## config.mk

```make
export PLATFORM = asap7
export DESIGN_NAME = lfsr_noise_gen
export DESIGN_NICKNAME = d
export VERILOG_FILES = /design/src/rtl/lfsr_noise_gen.sv
export SDC_FILE = /design/constraint.sdc
export NUM_CORES = 1
export LEC_CHECK = 0
export BUFFER_PORTS_ARGS = -buffer_cell BUFx4_ASAP7_75t_R
export CAP_MARGIN = 0
export CORE_UTILIZATION = 44
export CORNER = TC
export CTS_CLUSTER_DIAMETER = 30
export DETAILED_ROUTE_END_ITERATION = 8
export PLACE_DENSITY_LB_ADDON = 0.3
export SETUP_SLACK_MARGIN = 30.0
export SLEW_MARGIN = 20
export SYNTH_ARGS = -nofsm -noshare
export SYNTH_HDL_FRONTEND = slang
export SYNTH_SLANG_ARGS = --single-unit
```

## constraint.sdc

```tcl
# times in ps, capacitances in fF
create_clock -name i_clk -period 590 [get_ports i_clk]
set_input_delay 29.5 -clock i_clk [delete_from_list [all_inputs] [get_ports i_clk]]
set_output_delay 29.5 -clock i_clk [all_outputs]
set_load 1 [all_outputs]
```

## src/rtl/lfsr_noise_gen.sv

```systemverilog
`default_nettype none
// ============================================================================
// Module      : lfsr_noise_gen
// Description : Multi-channel Galois-LFSR noise source with a valid/ready
//               output, white or binary mode and shift attenuation.
// Revision    : 1.0 - initial release
// ============================================================================
module lfsr_noise_gen #(
    parameter int                DATA_W = 24,
    parameter int                LFSR_W = 32,
    parameter int                NUM_CH = 2,
    parameter logic [LFSR_W-1:0] TAPS   = 32'h80200003,
    parameter logic [LFSR_W-1:0] SEED   = 32'h00000001
) (
    input  logic                     i_clk,
    input  logic                     i_rst_n,
    input  logic                     i_en,
    input  logic                     i_seed_load,
    input  logic [LFSR_W-1:0]        i_seed,
    input  logic                     i_mode,
    input  logic [3:0]               i_shift,
    input  logic                     i_ready,
    output logic                     o_valid,
    output logic [NUM_CH*DATA_W-1:0] o_data
);

    localparam logic [DATA_W-1:0] c_pos = {1'b0, {(DATA_W-1){1'b1}}};
    localparam logic [DATA_W-1:0] c_neg = ~c_pos + DATA_W'(1);

    function automatic logic [LFSR_W-1:0] f_step(input logic [LFSR_W-1:0] s);
        return s[0] ? ((s >> 1) ^ TAPS) : (s >> 1);
    endfunction

    function automatic logic [LFSR_W-1:0] f_rotl8(input logic [LFSR_W-1:0] s, input int k);
        logic [LFSR_W-1:0] r;
        r = s;
        for (int i = 0; i < 8 * k; i++) begin
            r = {r[LFSR_W-2:0], r[LFSR_W-1]};
        end
        return r;
    endfunction

    logic              r_valid;
    logic              w_load;
    logic              w_xfer;
    logic [LFSR_W-1:0] w_seed_base;

    // A zero seed would lock every channel at all-zero, so it falls back to SEED.
    assign w_seed_base = (i_seed == '0) ? SEED : i_seed;
    assign w_xfer      = r_valid & i_ready;
    assign w_load      = i_en & ~i_seed_load & (~r_valid | i_ready);
    assign o_valid     = r_valid;

    always_ff @(posedge i_clk or negedge i_rst_n) begin
        if (!i_rst_n) begin
            r_valid <= 1'b0;
        end else if (i_seed_load) begin
            r_valid <= 1'b0;
        end else if (w_load) begin
            r_valid <= 1'b1;
        end else if (w_xfer) begin
            r_valid <= 1'b0;
        end
    end

    for (genvar k = 0; k < NUM_CH; k++) begin : g_ch
        localparam logic [LFSR_W-1:0] c_rst_seed = f_rotl8(SEED, k);

        logic [LFSR_W-1:0] r_lfsr;
        logic [DATA_W-1:0] r_sample;
        logic [LFSR_W-1:0] w_next;
        logic [DATA_W-1:0] w_raw;
        logic [DATA_W-1:0] w_pre;
        logic [DATA_W-1:0] w_out;

        assign w_next = f_step(r_lfsr);
        assign w_raw  = w_next[LFSR_W-1 -: DATA_W];
        assign w_pre  = i_mode ? (w_raw[DATA_W-1] ? c_neg : c_pos) : w_raw;
        assign w_out  = $signed(w_pre) >>> i_shift;

        always_ff @(posedge i_clk or negedge i_rst_n) begin
            if (!i_rst_n) begin
                r_lfsr   <= c_rst_seed;
                r_sample <= '0;
            end else if (i_seed_load) begin
                r_lfsr   <= f_rotl8(w_seed_base, k);
            end else if (w_load) begin
                r_lfsr   <= w_next;
                r_sample <= w_out;
            end
        end

        assign o_data[k*DATA_W +: DATA_W] = r_sample;
    end

endmodule
`default_nettype wire

```

[Yosys cells after proc, flatten, opt, wreduce, memory -nomap -nowiden]
Index checks and enable logic that the tools add are counted.
Word-level totals
  register bits after elaboration: 113
  latch bits: 0
  RAM bits: 0
  bits in read-only memories: 0
  output and inout port bits: 49
  logic and storage cells: 33
  memories kept: 0
Cells by class
  $add $sub $neg: 0
  $mul: 0
  div/mod/pow operators: 0
  $lt $le $gt $ge: 0
  equality and inequality tests: 0
  shifts and indexed selects: 2
  mux-type cells: 14
  bitwise gates (word level): 8
  reductions and logical operators: 4
Operators by type and width (number)
  $mux W32: 7
  $mux W24: 4
  $sshr A24 B4 Y24: 2
  $logic_not A32 Y1: 1
  $not A3 Y4: 2
  $and A1 B1 Y1: 3
  $mux W1: 3
  $reduce_bool A3 Y1: 1
  $not A1 Y1: 2
  $reduce_and A2 Y1: 1
  $reduce_bool A2 Y1: 1
  $or A1 B1 Y1: 1

[Logic depth before layout (Yosys ltp)]
  word-level depth: 5
  gate-level depth with buffers: 9
  depth with buffers taken out: 6

[Least setup slack after synthesis]
No wires, ideal clock.
  kind: register to register
  start point: register g_ch[0].r_lfsr[0]
  end point: register g_ch[0].r_sample[0]
  library setup time: 22.6 ps
  arrival: 257.4 ps
  data required time: 567.4 ps
  slack: 309.9 ps
  stages on the path, launching flop included: 9
  buffers on the path: 2
  clock period less this slack: 280.1 ps
  path through: DFFASRHQNx1 BUFx3 INVx1 BUFx2 AND2x2 AO221x1 OA211x2 OR4x1 OAI21x1
Between the ends
  word-level cells in the longest chain between the ends: 4
RTL lines
  start: declaration: line 69  | logic [LFSR_W-1:0] r_lfsr;
  start signal: assignment: line 83  | r_lfsr <= c_rst_seed;
  start signal: assignment: line 86  | r_lfsr <= f_rotl8(w_seed_base, k);
  start signal: assignment: line 88  | r_lfsr <= w_next;
  $mux W32 (*): line 31  | return s[0] ? ((s >> 1) ^ TAPS) : (s >> 1);
  $mux W24: line 78  | assign w_pre = i_mode ? (w_raw[DATA_W-1] ? c_neg : c_pos) : w_raw;
  $mux W24 (*): line 78
  $sshr A24 B4 Y24 (*): line 79  | assign w_out = $signed(w_pre) >>> i_shift;
  end signal: assignment: line 89  | r_sample <= w_out;
  end: declaration: line 70  | logic [DATA_W-1:0] r_sample;
Mark *: on every way between the ends. The rest lies on a longest branch, timed or not.
A chain may end at the register's enable or synchronous reset.

[Final worst setup path]
  start point: register g_ch[1].r_lfsr[0]
  end point: register g_ch[1].r_sample[8]
Between the ends
  word-level cells in the longest chain between the ends: 4
RTL lines (line)
  start: declaration: 69
  start signal: assignment: 83
  start signal: assignment: 86
  start signal: assignment: 88
  $mux W32 (*): 31
  $mux W24: 78
  $mux W24 (*): 78
  $sshr A24 B4 Y24 (*): 79
  end signal: assignment: 89
  end: declaration: 70
Marked as above.

==> metrics.md <==
| Metric | Value |
|---|---|
| Maximum clock frequency | 2.39 GHz |
| Number of buffers and inverters on the critical path | 1 |
| Mapped Cells | 896 |
| Number of buffers added on ports | 90 |
| Hold buffers post-CTS | 67 |
| RSZ-0062 raised after global routing | false |
| Max H-tree Level | 4 |
| CP most frequent cell | OR3x1 |
| Highest net fanout along the worst path | 17 |
| Ordered cell list for the critical path | INVx1 -> OR3x1 -> OA211x2 -> OR3x1 -> AO32x1 -> OAI22x1 |
| Kind of capture point of the worst setup path | flop |
| Count of endpoints failing setup in the final report | 0 |
| Flip-flop cell with the highest count after synthesis | DFFASRHQNx1 |
| GRT overflow | 0 |
| Async SR Flop Fraction | 1.00 |
| CTS resizes | 0 |
| Number of nets in the finished design | 1155 |
| Switching power summed over all nets | 267 uW |
| Initial DRC Count | 331 |
| Skew final | 5.91 ps |
| Final-report max-slew violation count | 0 |
| Share of final-layout standard cells stronger than drive strength 1 | 0.372 |
| Number of instances in the placed design | 1144 |
| Area Overhead vs Synth | 17.9% |
| Tot GR Track Use | 0.100 |
| Synthesized cell area | 119 um^2 |
| Total internal power | 508 uW |
| Sequential cell area fraction in the yosys report | 0.359 |
| Initial Utilization | 0.448 |
| First-pass iteration count of the detailed router | 4 |
| Vias in the first global route | 8218 |
| Leakage component of the power | 0.0970 uW |
| TritonCTS sink count | 113 |
| Required time of the critical path | 647 ps |
| Final WL | 2860 um |
| Type of the setup path with the least slack | flop to flop |
| Final sum of negative setup slack | 0 ps |
| Fraction of power consumed by combinational cells | 0.340 |
| Die X | 18.5 um |
| Data arrival time at the worst-slack endpoint | 475 ps |
| Worst-margin pin slew | 198 ps |
| Number of distinct library cells after synthesis | 42 |
| Via-to-Cell Ratio | 7.67 |
| Depth of the critical timing path with buffers and inverters included | 6 |
| Clock-pin slew on the worst setup and hold paths | 15 ps |
| Max stage delay on crit path | 126 ps |
| Ant diodes | 0 |
| Worst hold path class | input pin to async pin |
| Status | completed |
| Wirelength per Cell | 2.30 um |
| Routed Antenna Nets | 0 |
| Startpoint kind of the worst setup timing path | flop |
| Clock tree from TritonCTS | done |
| Boundary Pins | 91 |
| Yosys top cell area share | 0.359 |
| M2 global-route usage | 0.249 |
| Detailed Place HPWL | 2040 um |
| Wire length of the first global-routing pass | 4410 um |
| Number of synthesis warnings | 1 |
| Top cells by area, synth | DFFASRHQNx1 36%, AO21x1 8.6%, AND2x2 7.5% |
| Register bit count reported by yosys | 113 |
| Max Cap Viol | 0 |
| Remaining max-slew budget at the tightest pin | 0.380 |
| Cell with the most instances after synthesis | AO21x1 |
| Maximum resistive drop on vdd | 3.36 mV |
| Cell types with the highest counts after synthesis | 117 x AO21x1, 113 x DFFASRHQNx1, 102 x AND2x2 |
| Area of the core region | 266 um^2 |
| Die area | 341 um^2 |
| Peak-usage layer in the global routing report | M2 |
| Number of standard cells in the final layout excluding fillers | 1245 |
| Clock network fraction of design power | 0.322 |
| Switching share of power | 0.345 |
| Seq pwr share | 0.339 |
| Mapped Avg Cell Area | 0.133 um^2 |
| Slowest cell on the critical path | DFFASRHQNx1 |
| Depth of the worst register-to-register path | 6 |
| Post-route DRC violation count | 0 |
| Clock period minus final worst setup slack | 418 ps |
| Total CTS buffers | 17 |
| M3 Usage GRT | 0.197 |
| Clock tree root driver cell | BUFx4 |
| CTS max path bufs | 2 |
| M4 track utilization from global routing | 0.0253 |
| Ratio of final minimum period to clock period | 0.708 |
| Postcts setup bufs | 0 |
| Die height | 18.5 um |
| Total number of vias | 9554 |
| Clock latency of the later-clocked register in the worst-skew pair | 86 ps |
| Largest net degree at the start of global routing | 71 |
| Power density cells | 5520 mW/mm^2 |
| Total of fill cells in the finished design | 1434 |
| Critical path's top delay family | flip-flops |
| Final weighted congestion of routability-driven global placement | 0.613 |
| Number of failing hold endpoints at the final stage | 0 |
| Cell taking the most area after synthesis | DFFASRHQNx1 |
| Row Count | 60 |
[worst min-delay path, cell delays in order]
cell and delay, ps:
BUFx2 13, BUFx2 16, BUFx4 50
[routing by layer]
layer | vias to the layer above | routed length (um) | part of all wire
M7 | - | 0 | 0
M6 | 0 | 0 | 0
M5 | 0 | 56 | 0.020
M4 | 62 | 295 | 0.10
M3 | 676 | 1400 | 0.49
M2 | 5294 | 1110 | 0.39
M1 | 3522 | - | -
[worst paths after layout]
check / slack, ps / end / from
max: 172 / g_ch[1].r_sample[8] / g_ch[1].r_lfsr[0]
min: 2 / g_ch[1].r_sample[23] / i_rst_n
max reg2reg: 172 / g_ch[1].r_sample[8] / g_ch[1].r_lfsr[0]
min reg2reg: 57 / g_ch[0].r_sample[10] / g_ch[0].r_sample[10]
max in group asynchronous: 476 / g_ch[1].r_lfsr[17] / i_rst_n
min in group i_clk: 5 / g_ch[1].r_lfsr[3] / i_seed[27]
[layout make-up]
type                       instances  area, um^2  area share
multi-input combinational        628        65.9       0.469
sequential                       113        42.8       0.305
timing repair buffer             165        14.7       0.105
tie                              113        4.94      0.0352
clock buffer                      18        3.57      0.0254
tap                              120        3.50      0.0249
inverter                          75        3.34      0.0238
clock inverter                    13        1.68      0.0119
[sequential cells by signal, summed over array words and instances (netlist names)]
signal,flops
g_ch.r_sample,48
o_valid,1
g_ch.r_lfsr,64
[kinds of logic (layout without fill, tap and decap cells)]
kind of cell | Yosys count | in the layout | share of synthesized area
compound gates | 373 | 373 | 0.356
xor+xnor | 5 | 5 | 0.00673
flops | 113 | 113 | 0.359
other cells | 1 | 113 | 0.000367
buf+inv | 154 | 271 | 0.0871
simple gates | 250 | 250 | 0.190
[power groups by stage]
stage | Sequential (uW) | Clock, uW | Combinational [uW]
finish | 263 | 249 | 263
detailed placement | 267 | 0 | 254
CTS | 263 | 251 | 262
floorplan | 257 | 0 | 197
global placement | 266 | 0 | 253
global route | 265 | 260 | 276
[metrics by stage]
step,util,total power [uW],instance area (um^2),worst slack [ps],hold slack [ps]
after floorplan,-,455,124,310,2.83
after global placement,0.490,520,130,175,57.7
after detailed placement,0.490,521,130,170,58.1
after CTS,0.528,776,140,179,0.478
after global routing,0.528,800,141,164,3.06
final,0.528,776,141,172,2.00
[cells in the final DEF (no fill, tap or decap), drive strengths merged, types with 12 or more instances in the layout]
master,instances
BUF,183
AO21,117
DFFASRHQN,113
TIEHI,113
AND2,104
INV,86
OAI21,65
NAND2,63
OA21,36
OA211,34
OR3,32
AOI21,29
AO32,23
AO221,14
OR4,14
OA22,14
AND3,12
Power figures use the tool's default switching activity.
